This design was run with a modified .lib file in place of the original IHP SG13G2 PDK's. Gate delays, capacitances and power were changed (see the excerpt below), so these are not the results of the original IHP SG13G2. The PDK's .lef, .gds and wire RC files are unchanged.

## src/rtl/alu.sv

```systemverilog
// Eight-bit accumulator ALU: A/B/ACC/INDEX registers, status flags and a
// one-cycle ACC-to-bus output strobe, executing one control-unit command per clock.
package global_pkg;
  typedef enum logic [4:0] {
    nop          = 5'd0,
    op_lda       = 5'd1,
    op_ldb       = 5'd2,
    op_ldacc     = 5'd3,
    op_ldid      = 5'd4,
    op_mvacc2id  = 5'd5,
    op_mvacc2a   = 5'd6,
    op_mvacc2b   = 5'd7,
    op_add       = 5'd8,
    op_sub       = 5'd9,
    op_shiftl    = 5'd10,
    op_shiftr    = 5'd11,
    op_and       = 5'd12,
    op_or        = 5'd13,
    op_xor       = 5'd14,
    op_cmpe      = 5'd15,
    op_cmpl      = 5'd16,
    op_cmpg      = 5'd17,
    op_ascii2bin = 5'd18,
    op_bin2ascii = 5'd19,
    op_oeacc     = 5'd20
  } alu_op;
endpackage

module alu (
  input  logic       clk,
  input  logic       rst_n,
  input  logic [4:0] alu_op_i,
  input  logic [7:0] inbus_i,
  output logic [7:0] outbus_o,
  output logic       oe_o,
  output logic [7:0] index_o,
  output logic       flag_z_o,
  output logic       flag_c_o,
  output logic       flag_n_o,
  output logic       flag_e_o
);
  import global_pkg::*;

  logic [7:0] a_q, a_d, b_q, b_d, acc_q, acc_d, idx_q, idx_d, out_q, out_d;
  logic       z_q, z_d, c_q, c_d, n_q, n_d, e_q, e_d, oe_q, oe_d;
  logic [8:0] sum;
  logic [4:0] nsum;
  alu_op      op;

  assign op   = alu_op'(alu_op_i);
  assign sum  = {1'b0, a_q} + {1'b0, b_q};
  assign nsum = {1'b0, a_q[3:0]} + {1'b0, b_q[3:0]};

  always_comb begin
    a_d   = a_q;
    b_d   = b_q;
    acc_d = acc_q;
    idx_d = idx_q;
    z_d   = z_q;
    c_d   = c_q;
    n_d   = n_q;
    e_d   = e_q;
    out_d = '0;
    oe_d  = 1'b0;
    unique case (op)
      op_lda:      a_d   = inbus_i;
      op_ldb:      b_d   = inbus_i;
      op_ldacc:    acc_d = inbus_i;
      op_ldid:     idx_d = inbus_i;
      op_mvacc2id: idx_d = acc_q;
      op_mvacc2a:  a_d   = acc_q;
      op_mvacc2b:  b_d   = acc_q;
      op_add: begin
        acc_d = sum[7:0];
        c_d   = sum[8];
        n_d   = nsum[4];
        z_d   = (sum[7:0] == 8'h00);
      end
      op_sub: begin
        acc_d = a_q - b_q;
        c_d   = (a_q < b_q);
        n_d   = (a_q[3:0] < b_q[3:0]);
        z_d   = (a_q == b_q);
      end
      op_shiftl: begin
        acc_d = {a_q[6:0], 1'b0};
        c_d   = a_q[7];
        z_d   = (a_q[6:0] == 7'h00);
      end
      op_shiftr: begin
        acc_d = {1'b0, a_q[7:1]};
        c_d   = a_q[0];
        z_d   = (a_q[7:1] == 7'h00);
      end
      op_and: begin
        acc_d = a_q & b_q;
        z_d   = ((a_q & b_q) == 8'h00);
      end
      op_or: begin
        acc_d = a_q | b_q;
        z_d   = ((a_q | b_q) == 8'h00);
      end
      op_xor: begin
        acc_d = a_q ^ b_q;
        z_d   = ((a_q ^ b_q) == 8'h00);
      end
      op_cmpe: z_d = (a_q == b_q);
      op_cmpl: z_d = (a_q < b_q);
      op_cmpg: z_d = (a_q > b_q);
      op_ascii2bin: begin
        if (a_q >= 8'h30 && a_q <= 8'h39) begin
          acc_d = a_q - 8'h30;
          e_d   = 1'b0;
          z_d   = (a_q == 8'h30);
        end else begin
          acc_d = 8'hFF;
          e_d   = 1'b1;
          z_d   = 1'b0;
        end
      end
      op_bin2ascii: begin
        // Result is either 0x30..0x39 or 0xFF, so Z can never be set here.
        if (a_q <= 8'h09) begin
          acc_d = a_q + 8'h30;
          e_d   = 1'b0;
        end else begin
          acc_d = 8'hFF;
          e_d   = 1'b1;
        end
        z_d = 1'b0;
      end
      op_oeacc: begin
        out_d = acc_q;
        oe_d  = 1'b1;
      end
      default: ;
    endcase
  end

  always_ff @(posedge clk or negedge rst_n) begin
    if (!rst_n) begin
      a_q   <= '0;
      b_q   <= '0;
      acc_q <= '0;
      idx_q <= '0;
      out_q <= '0;
      z_q   <= 1'b0;
      c_q   <= 1'b0;
      n_q   <= 1'b0;
      e_q   <= 1'b0;
      oe_q  <= 1'b0;
    end else begin
      a_q   <= a_d;
      b_q   <= b_d;
      acc_q <= acc_d;
      idx_q <= idx_d;
      out_q <= out_d;
      z_q   <= z_d;
      c_q   <= c_d;
      n_q   <= n_d;
      e_q   <= e_d;
      oe_q  <= oe_d;
    end
  end

  assign outbus_o = out_q;
  assign oe_o     = oe_q;
  assign index_o  = idx_q;
  assign flag_z_o = z_q;
  assign flag_c_o = c_q;
  assign flag_n_o = n_q;
  assign flag_e_o = e_q;
endmodule

```

## config.mk

```make
export PLATFORM = ihp-sg13g2
export DESIGN_NAME = alu
export DESIGN_NICKNAME = d
export VERILOG_FILES = /design/src/rtl/alu.sv
export SDC_FILE = /design/constraint.sdc
export NUM_CORES = 1
export LEC_CHECK = 0
export BUFFER_PORTS_ARGS = -buffer_cell sg13g2_buf_2
export CORE_MARGIN = 30
export CORE_UTILIZATION = 41
export DETAILED_ROUTE_END_ITERATION = 7
export LIB_FILES = /design/modified/sg13g2_stdcell_typ_1p20V_25C.lib
export SLEW_MARGIN = 20
export SYNTH_ARGS = -nofsm -noshare
export SYNTH_HDL_FRONTEND = slang
export SYNTH_SLANG_ARGS = --single-unit
```

## constraint.sdc

```tcl
create_clock -name clk -period 3 [get_ports clk]
set_input_delay 0.3 -clock clk [delete_from_list [all_inputs] [get_ports clk]]
set_output_delay 0.3 -clock clk [all_outputs]
set_load 0.02 [all_outputs]
```

## ihp-sg13g2_excerpts/config.mk

```make
# Excerpt of ihp-sg13g2/config.mk
# The design's config.mk overrides what is set with ?=.
export DONT_USE_CELLS += \
sg13g2_lgcp_1 \
sg13g2_sighold \
sg13g2_slgcp_1 \
sg13g2_dfrbp_2
export MIN_ROUTING_LAYER    ?= Metal2
export MAX_ROUTING_LAYER    ?= Metal5
```

## ihp-sg13g2_excerpts/tech.lef

```lef
# Excerpt of ihp-sg13g2/lef/sg13g2_tech.lef
LAYER Metal2
  TYPE ROUTING ;
  DIRECTION VERTICAL ;
  PITCH 0.48 ;
  WIDTH 0.20 ;
END Metal2
LAYER Metal3
  TYPE ROUTING ;
  DIRECTION HORIZONTAL ;
  PITCH 0.42 ;
  WIDTH 0.20 ;
END Metal3
LAYER Metal4
  TYPE ROUTING ;
  DIRECTION VERTICAL ;
  PITCH 0.48 ;
  WIDTH 0.20 ;
END Metal4
LAYER Metal5
  TYPE ROUTING ;
  DIRECTION HORIZONTAL ;
  PITCH 0.42 ;
  WIDTH 0.20 ;
END Metal5
# Excerpt of ihp-sg13g2/lef/sg13g2_stdcell.lef
SITE CoreSite
  CLASS CORE ;
  SIZE 0.48 BY 3.78 ;
END CoreSite
```

## ihp-sg13g2_excerpts/setRC.tcl

```tcl
# Excerpt of ihp-sg13g2/setRC.tcl
# kohm/um and pF/um, for estimates until the routed wires are extracted.
set_layer_rc -layer Metal2 -resistance 2.53519E-03 -capacitance 1.69121E-04
set_layer_rc -layer Metal3 -resistance 1.54329E-03 -capacitance 1.82832E-04
set_layer_rc -layer Metal4 -resistance 6.31424E-04 -capacitance 1.66454E-04
set_layer_rc -layer Metal5 -resistance 6.84051E-04 -capacitance 8.57431E-05
set_wire_rc -signal -resistance 2.07259E-03 -capacitance 1.73072E-04
set_wire_rc -clock -resistance 2.48603E-03 -capacitance 1.44812E-04
```

## ihp-sg13g2_excerpts/modified/cells.lib

```liberty
/* modified .lib: these are not the original PDK's values */
/* An excerpt, not the whole library; the values are the modified ones that the flow read. Cells:
   for some kinds of gate, the type with the most total area after synthesis of run 1. It also
   covers part of the worst setup path after layout of run 1. Some of that path's arcs have their
   delay table, with only the index points near the path's slews and loads. Of an arc's conditions,
   only those that set its delay on the path are kept. The other tables are samples, cut to their
   first index points. Everything else is left out. */
/* /design/modified/sg13g2_stdcell_typ_1p20V_25C.lib (modified) */
library (sg13g2_stdcell_typ_1p20V_25C) {
  delay_model : table_lookup;
  capacitive_load_unit (1,pf);
  leakage_power_unit : "1pW";
  time_unit : "1ns";
  voltage_unit : "1V";
  input_threshold_pct_fall : 50;
  input_threshold_pct_rise : 50;
  nom_voltage : 1.2;
  output_threshold_pct_fall : 50;
  output_threshold_pct_rise : 50;
  slew_lower_threshold_pct_fall : 20;
  slew_lower_threshold_pct_rise : 20;
  slew_upper_threshold_pct_fall : 80;
  slew_upper_threshold_pct_rise : 80;
  power_lut_template (POWER_7x7ds1) {
    variable_1 : input_transition_time;
    variable_2 : total_output_net_capacitance;
  }
  lu_table_template (TIMING_DELAY_7x7ds1) {
    variable_1 : input_net_transition;
    variable_2 : total_output_net_capacitance;
  }
  power_lut_template (passive_POWER_7x1ds1) {
    variable_1 : input_transition_time;
  }
  cell (sg13g2_a21oi_1) {
    area : 9.072;
    cell_leakage_power : 92.7264;
    pin (Y) {
      direction : "output";
      function : "!((A1*A2)+B1)";
    }
    pin (A1) {
      direction : "input";
      capacitance : 0.00250155;
    }
    pin (A2) {
      direction : "input";
      capacitance : 0.00253108;
    }
    pin (B1) {
      direction : "input";
      capacitance : 0.00238898;
    }
  }
  cell (sg13g2_a221oi_1) {
    area : 14.5152;
    pin (Y) {
      direction : "output";
      function : "!((A1*A2)+(B1*B2)+C1)";
      timing () {
        related_pin : "B1";
        timing_sense : negative_unate;
        timing_type : combinational;
        when : "(A1 * !A2 * B2 * !C1)";
        cell_fall (TIMING_DELAY_7x7ds1) {
          index_1 ("0.0186, 0.0966, 0.174");
          index_2 ("0.0234, 0.039");
          values ( \
            "0.13211, 0.192678", \
            "0.171895, 0.232879", \
            "0.207007, 0.271147" \
          );
        }
      }
    }
    pin (A1) {
      direction : "input";
      capacitance : 0.00246224;
    }
    pin (A2) {
      direction : "input";
      capacitance : 0.00249205;
    }
    pin (B1) {
      direction : "input";
      capacitance : 0.00242736;
    }
    pin (B2) {
      direction : "input";
      capacitance : 0.00250709;
    }
    pin (C1) {
      direction : "input";
      capacitance : 0.0023704;
    }
  }
  cell (sg13g2_and2_1) {
    area : 9.072;
    cell_leakage_power : 70.1811;
    pin (X) {
      direction : "output";
      function : "(A*B)";
    }
    pin (A) {
      direction : "input";
      capacitance : 0.00259341;
    }
    pin (B) {
      direction : "input";
      capacitance : 0.00258684;
    }
  }
  cell (sg13g2_and3_1) {
    area : 12.7008;
    pin (X) {
      direction : "output";
      function : "(A*B*C)";
      timing () {
        related_pin : "A";
        timing_sense : positive_unate;
        timing_type : combinational;
        cell_rise (TIMING_DELAY_7x7ds1) {
          index_1 ("0.0186, 0.0966, 0.174");
          index_2 ("0.001, 0.0234");
          values ( \
            "0.108779, 0.200265", \
            "0.147257, 0.23936", \
            "0.175267, 0.269227" \
          );
        }
      }
    }
    pin (A) {
      direction : "input";
      capacitance : 0.00258643;
    }
    pin (B) {
      direction : "input";
      capacitance : 0.0025647;
    }
    pin (C) {
      direction : "input";
      capacitance : 0.00257293;
    }
  }
  cell (sg13g2_buf_1) {
    area : 7.2576;
    pin (X) {
      direction : "output";
      function : "A";
      timing () {
        related_pin : "A";
        timing_sense : positive_unate;
        timing_type : combinational;
        cell_rise (TIMING_DELAY_7x7ds1) {
          index_1 ("0.0186, 0.0966, 0.174, 0.3294");
          index_2 ("0.001, 0.0234, 0.039");
          values ( \
            "0.055168, 0.128, 0.176369", \
            "0.0921015, 0.165643, 0.214091", \
            "0.115205, 0.189565, 0.237921", \
            "0.147528, 0.225001, 0.273266" \
          );
        }
      }
    }
    pin (A) {
      direction : "input";
      capacitance : 0.00190125;
    }
  }
  cell (sg13g2_buf_2) {
    area : 9.072;
    cell_leakage_power : 114.373;
    pin (X) {
      direction : "output";
      function : "A";
    }
    pin (A) {
      direction : "input";
      capacitance : 0.00220018;
    }
  }
  cell (sg13g2_dfrbpq_1) {
    area : 48.9888;
    cell_leakage_power : 331.835;
    pin (Q) {
      direction : "output";
      function : "IQ";
      timing () {
        related_pin : "CLK";
        timing_sense : non_unate;
        timing_type : rising_edge;
        cell_rise (TIMING_DELAY_7x7ds1) {
          index_1 ("0.0186, 0.0966");
          index_2 ("0.001, 0.0234");
          values ( \
            "0.137555, 0.194969", \
            "0.170617, 0.228538" \
          );
        }
      }
    }
    pin (CLK) {
      direction : "input";
      capacitance : 0.00227114;
      internal_power () {
        rise_power (passive_POWER_7x1ds1) {
          index_1 ("0.0186, 0.0966");
          values ( \
            "0.00927931, 0.00895482" \
          );
        }
      }
    }
    pin (D) {
      direction : "input";
      capacitance : 0.00116409;
    }
    pin (RESET_B) {
      direction : "input";
      capacitance : 0.00417106;
    }
    ff (IQ,IQN) {
      clear : "RESET_B'";
      clocked_on : "CLK";
      next_state : "D";
    }
  }
  cell (sg13g2_inv_1) {
    area : 5.4432;
    cell_leakage_power : 55.4428;
    pin (Y) {
      direction : "output";
      function : "!(A)";
      timing () {
        related_pin : "A";
        timing_sense : negative_unate;
        timing_type : combinational;
        cell_rise (TIMING_DELAY_7x7ds1) {
          index_1 ("0.0186, 0.0966, 0.174");
          index_2 ("0.001, 0.0234, 0.039");
          values ( \
            "0.0211816, 0.0874438, 0.131981", \
            "0.0410284, 0.1312, 0.177512", \
            "0.0509431, 0.165861, 0.217574" \
          );
        }
      }
    }
    pin (A) {
      direction : "input";
      capacitance : 0.00272408;
    }
  }
  cell (sg13g2_mux2_1) {
    area : 18.144;
    cell_leakage_power : 147.803;
    pin (X) {
      direction : "output";
      function : "(!S*A0)+(S*A1)";
      timing () {
        related_pin : "A0";
        timing_sense : positive_unate;
        timing_type : combinational;
        cell_rise (TIMING_DELAY_7x7ds1) {
          index_1 ("0.0186, 0.0966, 0.174");
          index_2 ("0.001, 0.0234");
          values ( \
            "0.0832059, 0.157582", \
            "0.120608, 0.195335", \
            "0.14606, 0.221728" \
          );
        }
      }
      internal_power () {
        related_pin : "S";
        rise_power (POWER_7x7ds1) {
          index_1 ("0.0186, 0.0966");
          index_2 ("0.001, 0.0234, 0.039");
          values ( \
            "0.00698911, 0.00728217, 0.00730335", \
            "0.00691878, 0.00719698, 0.00724195" \
          );
        }
      }
    }
    pin (A0) {
      direction : "input";
      capacitance : 0.00286397;
    }
    pin (A1) {
      direction : "input";
      capacitance : 0.00297115;
    }
    pin (S) {
      direction : "input";
      capacitance : 0.00520182;
    }
  }
  cell (sg13g2_nand2_1) {
    area : 7.2576;
    cell_leakage_power : 49.5598;
    pin (Y) {
      direction : "output";
      function : "!(A*B)";
      timing () {
        related_pin : "A";
        timing_sense : negative_unate;
        timing_type : combinational;
        cell_rise (TIMING_DELAY_7x7ds1) {
          index_1 ("0.0186, 0.0966");
          index_2 ("0.001, 0.0234, 0.039");
          values ( \
            "0.0222636, 0.0851231, 0.127494", \
            "0.0428315, 0.126923, 0.170805" \
          );
        }
      }
    }
    pin (A) {
      direction : "input";
      capacitance : 0.00253962;
    }
    pin (B) {
      direction : "input";
      capacitance : 0.00262075;
    }
  }
  cell (sg13g2_nor2_1) {
    area : 7.2576;
    cell_leakage_power : 62.1926;
    pin (Y) {
      direction : "output";
      function : "!(A+B)";
    }
    pin (A) {
      direction : "input";
      capacitance : 0.00349678;
    }
    pin (B) {
      direction : "input";
      capacitance : 0.00335692;
    }
  }
  cell (sg13g2_nor3_1) {
    area : 9.072;
    pin (Y) {
      direction : "output";
      function : "!(A+B+C)";
      timing () {
        related_pin : "A";
        timing_sense : negative_unate;
        timing_type : combinational;
        cell_rise (TIMING_DELAY_7x7ds1) {
          index_1 ("0.0966, 0.174, 0.3294, 0.6408");
          index_2 ("0.001, 0.0234");
          values ( \
            "0.122808, 0.363581", \
            "0.141445, 0.38962", \
            "0.166355, 0.436824", \
            "0.19546, 0.515894" \
          );
        }
      }
    }
    pin (A) {
      direction : "input";
      capacitance : 0.00346263;
    }
    pin (B) {
      direction : "input";
      capacitance : 0.0034756;
    }
    pin (C) {
      direction : "input";
      capacitance : 0.00333357;
    }
  }
  cell (sg13g2_o21ai_1) {
    area : 9.072;
    cell_leakage_power : 98.7792;
    pin (Y) {
      direction : "output";
      function : "!((A1+A2)*B1)";
      timing () {
        related_pin : "A1";
        timing_sense : negative_unate;
        timing_type : combinational;
        cell_rise (TIMING_DELAY_7x7ds1) {
          index_1 ("0.0186, 0.0966");
          index_2 ("0.001, 0.0234");
          values ( \
            "0.0929097, 0.310842", \
            "0.132534, 0.355884" \
          );
        }
      }
      internal_power () {
        related_pin : "B1";
        rise_power (POWER_7x7ds1) {
          index_1 ("0.0186, 0.0966");
          index_2 ("0.001, 0.0234");
          values ( \
            "0.00136365, 0.00177718", \
            "0.00124016, 0.00158713" \
          );
        }
      }
    }
    pin (A1) {
      direction : "input";
      capacitance : 0.00286582;
    }
    pin (A2) {
      direction : "input";
      capacitance : 0.00283951;
    }
    pin (B1) {
      direction : "input";
      capacitance : 0.00272819;
    }
  }
  cell (sg13g2_or2_1) {
    area : 9.072;
    cell_leakage_power : 52.8517;
    pin (X) {
      direction : "output";
      function : "(A+B)";
      timing () {
        related_pin : "A";
        timing_sense : positive_unate;
        timing_type : combinational;
        cell_rise (TIMING_DELAY_7x7ds1) {
          index_1 ("0.0186, 0.0966");
          index_2 ("0.001, 0.0234, 0.039");
          values ( \
            "0.0648217, 0.140692, 0.19064", \
            "0.10756, 0.184032, 0.234041" \
          );
        }
      }
    }
    pin (A) {
      direction : "input";
      capacitance : 0.00222187;
    }
    pin (B) {
      direction : "input";
      capacitance : 0.00206741;
    }
  }
  cell (sg13g2_xor2_1) {
    area : 14.5152;
    cell_leakage_power : 114.587;
    pin (X) {
      direction : "output";
      function : "(A^B)";
      timing () {
        related_pin : "A";
        timing_sense : non_unate;
        timing_type : combinational;
        cell_rise (TIMING_DELAY_7x7ds1) {
          index_1 ("0.0186, 0.0966");
          index_2 ("0.001, 0.0234");
          values ( \
            "0.0804549, 0.261214", \
            "0.119655, 0.306561" \
          );
        }
      }
    }
    pin (A) {
      direction : "input";
      capacitance : 0.0064347;
    }
    pin (B) {
      direction : "input";
      capacitance : 0.00575188;
    }
  }
}
```

(results with the modified .lib)
======== Cells and area after synthesis of run 1, for the excerpt's cell types ========
cells by type
  cell              count  area of all instances (um^2)
  dfrbpq_1          45     2204.5
  o21ai_1           60     544.3
  mux2_1            29     526.2
  nand2_1           50     362.9
  a21oi_1           31     281.2
  nor2_1            38     275.8
  a221oi_1          17     246.8
  buf_2             24     217.7
  nor3_1            24     217.7
  and2_1            19     172.4
  buf_1             23     166.9
  xor2_1            8      116.1
  inv_1             21     114.3
  or2_1             12     108.9
  and3_1            5      63.5
  other types (18)  140    1599.5
  all cells         546    7218.7

======== Worst setup path after layout of run 1, arc by arc ========
Extracted parasitics: loads include the wires, and delays are computed at the effective capacitance, not at the whole load.
launch
  path kind ............................... reg-to-reg
  launch clock arrival .................... 0.2553 ns
arc by arc
  cell      arc       transitions   input wire delay (ns)  input transition (ns)  fanout  load (pF)  cell delay (ns)
  dfrbpq_1  CLK -> Q  rise -> rise  0.0000                 0.0608                 4       0.0188     0.2010
  buf_1     A -> X    rise -> rise  0.0002                 0.0738                 6       0.0258     0.1618
  buf_1     A -> X    rise -> rise  0.0002                 0.1233                 7       0.0368     0.2152
  and3_1    A -> X    rise -> rise  0.0001                 0.1726                 3       0.0126     0.2233
  a21o_1    B1 -> X   rise -> rise  0.0001                 0.0844                 1       0.0053     0.0888
  a221oi_1  B1 -> Y   rise -> fall  0.0000                 0.0372                 6       0.0331     0.1790
  nor3_1    A -> Y    fall -> rise  0.0009                 0.2241                 4       0.0211     0.3785
  nor3_1    B -> Y    rise -> fall  0.0003                 0.3674                 1       0.0109     0.1817
  nor4_1    A -> Y    fall -> rise  0.0002                 0.1264                 1       0.0036     0.2138
  a22oi_1   B1 -> Y   rise -> fall  0.0000                 0.1623                 1       0.0047     0.0922
at the end point
  data arrival time ....................... 2.1928 ns
  required time ........................... 3.1559 ns
  setup slack ............................. 0.9631 ns

(results with the modified .lib)
==> results of run 1 <==
## cell usage after synthesis (20+ instances only)
cell      number  share of area, %
o21ai_1       60               7.5
nand2_1       50               5.0
dfrbpq_1      45                31
nor2_1        38               3.8
a21oi_1       31               3.9
mux2_1        29               7.3
buf_2         24               3.0
nor3_1        24               3.0
buf_1         23               2.3
inv_1         21               1.6
a22oi_1       20               3.0
nor2b_1       20               2.5
## power by group
| group | switching (mW) | internal, mW |
|---|---|---|
| logic | 0.638 | 0.321 |
| clock network | 0.136 | 0.122 |
| registers | 0.0977 | 0.823 |
## state kept, by name (all words and copies together) (netlist names)
register / count
a_q: 8
acc_q: 8
b_q: 8
flag_c_o: 1
flag_e_o: 1
flag_n_o: 1
flag_z_o: 1
index_o: 8
oe_o: 1
outbus_o: 8
## layer usage
metal | vias to the layer above | GRT usage, % | part of all wire (%)
Metal5 | - | 0 | 0.39
Metal4 | 9 | 0.0603 | 5.9
Metal3 | 177 | 11.0 | 46
Metal2 | 1981 | 15.7 | 47
Metal1 | 2015 | - | -
## per-stage QoR
step           hold WS [ns]  utilization, %  instance area (um2)  instances  power (mW)
2_1_floorplan         0.242               -                 7220        546        1.63
3_3_place_gp          0.246            41.9                 7310        570        1.85
3_5_place_dp          0.247            41.9                 7310        570        1.86
4_1_cts               0.258            42.8                 7470        582        2.13
5_1_grt               0.262            42.8                 7470        582        2.28
6_report              0.256            42.8                 7470        582        2.14
## kinds of logic (layout without fill, tap and decap cells)
family          after synthesis  in the layout
simple gates                238            238
compound gates              141            141
buf+inv                      78            114
flops                        45             45
mux                          29             29
xor+xnor                     15             15
## cell type report
type                    instances  area share, %
multi-input cells             423           58.1
flip-flops and latches         45           29.5
clock buffers                  12           2.11
repair buffers                 81           8.72
inverters                      21           1.53
## critical path: cells and delay by family, from the launching register on
family	cells	cell delay [ns]
and+or+nand+nor	4	0.99
buffers and inverters	2	0.38
AOI/OAI and AO/OA	3	0.36
DFF	1	0.20
## final timing paths
kind                            startpoint           to  slack (ns)  cells after the start
worst max-delay path                a_q[1]     acc_q[7]        0.96                      9
worst min-delay path              acc_q[3]  outbus_o[3]        0.26                      1
worst max register to register      a_q[1]     acc_q[7]        0.96                      9
worst min register to register    acc_q[3]  outbus_o[3]        0.26                      1
max in group asynchronous            rst_n  outbus_o[5]        2.02                      4
min in group asynchronous            rst_n       a_q[1]        0.44                      2
==> impl_metrics.py, run 1 <==
metrics = {
    "critical_path": {
        "critPathLaunchType": "flop",
        "cp_max_fo": 7,
        "crit_path_end_kind": "flop",
        "worstPathArrival_ns": 2.19,
        "cp.required_ns": 3.16,
        "crit_slowest_cell": "nor3_1",
        "path_cells": "buf_1, buf_1, and3_1, a21o_1, a221oi_1, nor3_1, nor3_1, nor4_1, a22oi_1",
        "max_stage_delay_ns": 0.38,
        "critical_path_class": "flop to flop",
    },
    "synth": {
        "synth-xor-area-share_pct": 3.02,
        "synthCells": 546,
        "ys_types": 33,
        "synth_mux_area_share_pct": 7.29,
        "synthSimpleGateAreaFrac_pct": 29.7,
        "synth_comb_area_leader": "simple AND/OR/NAND/NOR gates",
        "ys_seq_elements": 45,
        "yosysSeqAreaShare_pct": 30.5,
        "ys.flop_type": "dfrbpq_1",
        "syn-num-nets": 561,
        "yosysWarningCount": 1,
        "postSynthAreaPerCell_um2": 13.2,
        "synth_compound_area_share_pct": 20.1,
        "mappedNetlistArea_um2": 7220,
    },
    "placement": {
        "place.gp.congestion": 0.567,
        "port_buffers": 35,
        "place_ws_ns": 1.01,
        "dpl.hpwl_mm": 14.7,
    },
    "global_routing": {
        "overflow": 0,
        "track_usage_pct": 6.57,
        "antenna_found_initial": 0,
        "grt_max_degree": 9,
        "grt_pass1_vias": 3990,
        "grt_pass1_wl_mm": 27.6,
    },
    "clocking": {
        "cts_num_sinks": 45,
        "clockRootBuffer": "buf_4",
        "clockBufferDepth": 2,
        "cts.repair.resized": 0,
        "ctsHoldBuffers": 0,
        "clkSlewWorstSetupHoldPaths_ns": 0.06,
        "numCtsBuffers": 9,
        "htreeDepth": 3,
        "clk_latency_ns": 0.26,
        "postCtsSetupBuffers": 0,
        "tritoncts": "built",
    },
    "floorplan": {
        "taps": 0,
        "core_um2": 17500,
        "placementRows": 35,
        "ios": 36,
        "initial_core_util_pct": 41.3,
        "dieArea_um2": 37100,
        "die_y_um": 193,
        "die_x_um": 193,
    },
    "routing": {
        "wl_metal2_mm": 8.66,
        "wl_per_cell_um": 31.3,
        "dr.pass1.iters": 4,
        "wl_mm": 18.2,
        "ant_nets": 0,
        "wl_metal3_mm": 8.44,
        "num_vias": 4182,
        "dr_wl_metal4_mm": 1.08,
        "first_iter_violations": 252,
        "via_per_inst": 7.19,
        "drt_drc_violations_left": 0,
    },
    "sta": {
        "fin_ws_ns": 0.963,
        "drv_fanout": 0,
        "finalHoldViolCount": 0,
        "fin_tns_setup_ns": 0,
        "final_max_slew_viol_count": 0,
        "rsz0062_at_grt": "no",
        "setup_violations": 0,
        "tightest_slew_ns": 0.754,
        "skew_ns": 0.0213,
        "min_period_ns": 2.04,
        "period_share_pct": 67.9,
        "slew_headroom_pct": 69.9,
        "max_freq_ghz": 0.491,
    },
    "min_path": {
        "min_path_type": "flop to flop",
    },
    "pwr": {
        "powerDensity_nw_per_um2": 286,
        "p_leak_nw": 423,
        "irDropWorstVdd_mv": 3.31,
    },
    "outcome": {
        "outcome": "complete, no violations",
    },
    "cells_and_area": {
        "drive_gt1_share_pct": 9.62,
        "multi_input_area_um2": 4340,
        "layout_common_cells": "60 x o21ai_1, 50 x nand2_1, 46 x buf_1",
        "num_antenna_cells": 0,
        "register_area_um2": 2200,
        "synthToLayoutAreaGrowth_pct": 3.49,
        "final_common_cell": "o21ai_1",
        "fillCellCount": 1129,
        "nNetsFinal": 596,
    },
    "run": {
        "drv_cap": 0,
    },
}
Note: power is estimated with default switching activity, not from simulation.
==> inputs of run 2 (changes only) <==
ABC_AREA = 1   (was default)
clock period = 1.92 ns   (was 3 ns; I/O delays follow)
(results with the modified .lib)
==> impl_metrics.py, run 2 <==
metrics = {
    "routing": {
        "ant_nets": 0,
        "wl_mm": 14.6,
        "num_vias": 3481,
        "dr_wl_metal4_um": 789,
        "via_per_inst": 6.33,
        "wl_metal2_mm": 7.03,
        "wl_metal3_mm": 6.73,
        "dr.pass1.iters": 4,
        "maxUsedRoutingLayer": "Metal5",
        "drt_drc_violations_left": 0,
        "wl_per_cell_um": 26.5,
        "first_iter_violations": 234,
    },
    "critical_path": {
        "reg2reg_from": "a_q[1]",
        "cp.required_ns": 2.06,
        "rr_endpoint": "flag_z_o",
        "worstPathArrival_ns": 1.60,
        "critical_path_class": "flop to flop",
        "critPathLaunchType": "flop",
        "worstSetupStartpoint": "a_q[1]",
        "r2r_cells": 12,
        "endpoint": "flag_z_o",
        "cp_max_fo": 7,
        "crit_path_end_kind": "flop",
        "ff2ff_setup_slack_ns": 0.46,
    },
    "clocking": {
        "clkSlewWorstSetupHoldPaths_ns": 0.05,
        "clockBufferDepth": 2,
        "numCtsBuffers": 9,
        "cts_num_sinks": 45,
        "cts.repair.resized": 0,
        "htreeDepth": 3,
        "postCtsSetupBuffers": 0,
        "clk_latency_ns": 0.24,
        "ctsHoldBuffers": 0,
        "clockRootBuffer": "buf_4",
        "tritoncts": "built",
    },
    "synth": {
        "synthCells": 500,
        "yosysMostFrequentCell": "nand2_1",
        "yosysSeqAreaShare_pct": 35.0,
        "synth_common_cells": "102 x nand2_1, 63 x inv_1, 45 x dfrbpq_1",
        "ys_types": 33,
        "mappedNetlistArea_um2": 6290,
        "yosysWarningCount": 1,
        "post-synth-top-area-fraction_pct": 35.0,
        "postSynthAreaPerCell_um2": 12.6,
        "ys.flop_type": "dfrbpq_1",
        "synth.area.top_cells": "dfrbpq_1 35%, nand2_1 12%, o21ai_1 6.3%, nand3_1 6.2%, inv_1 5.4%",
        "syn-num-nets": 515,
        "synth_area_leader_cell": "dfrbpq_1",
        "ys_seq_elements": 45,
    },
    "sta": {
        "setup_violations": 0,
        "slew_headroom_pct": 88.2,
        "period_share_pct": 76.2,
        "tightest_slew_ns": 0.295,
        "fin_ws_ns": 0.457,
        "final_max_slew_viol_count": 0,
        "fin_tns_setup_ns": 0,
        "min_period_ns": 1.46,
        "finalHoldViolCount": 0,
        "max_freq_ghz": 0.684,
        "drv_fanout": 0,
        "rsz0062_at_grt": "no",
        "skew_ns": 0.00699,
    },
    "global_routing": {
        "track_usage_pct": 5.83,
        "overflow": 0,
        "grt_pass1_wl_mm": 22.7,
        "antenna_found_initial": 0,
        "grt_max_degree": 9,
        "grt_pass1_vias": 3421,
    },
    "floorplan": {
        "die_y_um": 184,
        "die_x_um": 184,
        "placementRows": 32,
        "initial_core_util_pct": 42.2,
        "dieArea_um2": 33800,
        "taps": 0,
        "core_um2": 14900,
        "ios": 36,
    },
    "cells_and_area": {
        "nNetsFinal": 564,
        "finish.utilization_pct": 44.0,
        "drive_gt1_share_pct": 20.2,
        "synthToLayoutAreaGrowth_pct": 4.38,
        "num_antenna_cells": 0,
        "fillCellCount": 965,
        "layout_common_cells": "102 x nand2_1, 63 x inv_1, 45 x dfrbpq_1",
        "final_common_cell": "nand2_1",
    },
    "pwr": {
        "p_leak_nw": 357,
        "powerDensity_nw_per_um2": 390,
        "power_mw": 2.56,
        "irDropWorstVdd_mv": 8.66,
    },
    "outcome": {
        "outcome": "complete, no violations",
    },
    "placement": {
        "port_buffers": 35,
        "place.gp.congestion": 0.515,
        "dpl.hpwl_mm": 12.2,
        "place_ws_ns": 0.337,
    },
    "min_path": {
        "min_path_type": "input port to async pin",
    },
    "run": {
        "drv_cap": 0,
    },
}
-- run 2: changes by cell type in the layout (fill, tap and decap cells not counted), sizes merged, moves of 12 or more --
cell / previous run / this run
and2: 19 / 0
nor3: 29 / 2
nand2: 50 / 133
mux2: 29 / 0
or2: 12 / 0
buf: 93 / 66
inv: 21 / 75
a22oi: 20 / 8
a221oi: 17 / 5
o21ai: 60 / 44
nand3: 18 / 43
nor2b: 21 / 6
-- run 2: how the worst min path moves through the flow --
stage	start	to	cells past startpoint	slack, ns
floorplan	acc_q[0]	a_q[0]	2	0.27
global placement	flag_c_o	flag_c_o	2	0.26
detailed placement	flag_c_o	flag_c_o	2	0.26
CTS	rst_n	b_q[3]	1	0.17
global route	rst_n	outbus_o[1]	1	0.16
finish	rst_n	b_q[3]	1	0.17
-- run 2: cells by family (layout without fill, tap and decap cells) --
| kind of cell | count (synthesis) | count (layout) | synth area share (%) |
|---|---|---|---|
| buf+inv | 91 | 141 | 12.7 |
| xor+xnor | 1 | 1 | 0.231 |
| simple gates | 266 | 266 | 36.8 |
| compound gates | 97 | 97 | 15.3 |
| flops | 45 | 45 | 35.0 |
-- run 2: through the flow --
stage | std cells | hold WS (ns) | cell area [um2]
global placement | 538 | 0.258 | 6410
detailed placement | 538 | 0.260 | 6410
finish | 550 | 0.175 | 6570
CTS | 550 | 0.172 | 6570
global route | 550 | 0.162 | 6570
floorplan | 500 | 0.266 | 6290
-- run 2: final cells by class --
| type | instances | area (um2) | area share, % |
|---|---|---|---|
| flip-flops and latches | 45 | 2200 | 33.6 |
| clock buffers | 12 | 158 | 2.40 |
| inverters | 75 | 463 | 7.04 |
| multi-input cells | 364 | 3290 | 50.1 |
| repair buffers | 54 | 455 | 6.93 |
-- run 2: per-layer routing --
layer	vias to the layer above	GRT usage, %
Metal1	1757	-
Metal4	8	0.237
Metal5	-	0
Metal2	1600	13.9
Metal3	116	9.60
-- run 2: power breakdown --
part,switching (mW),internal (mW)
combinational,0.574,0.238
sequential,0.125,1.25
clock,0.185,0.189
-- run 2: worst max-delay path, cell delays in order (launching register included) --
cell      delay, ns
dfrbpq_1       0.29
nand2_2        0.14
nand2_1        0.10
nand3_1        0.18
a21oi_2        0.12
nand2_2        0.07
inv_1          0.05
nor2_2         0.06
nor2_1         0.10
nand2_1        0.09
nor2_2         0.07
a21oi_2        0.06
nand3_1        0.04
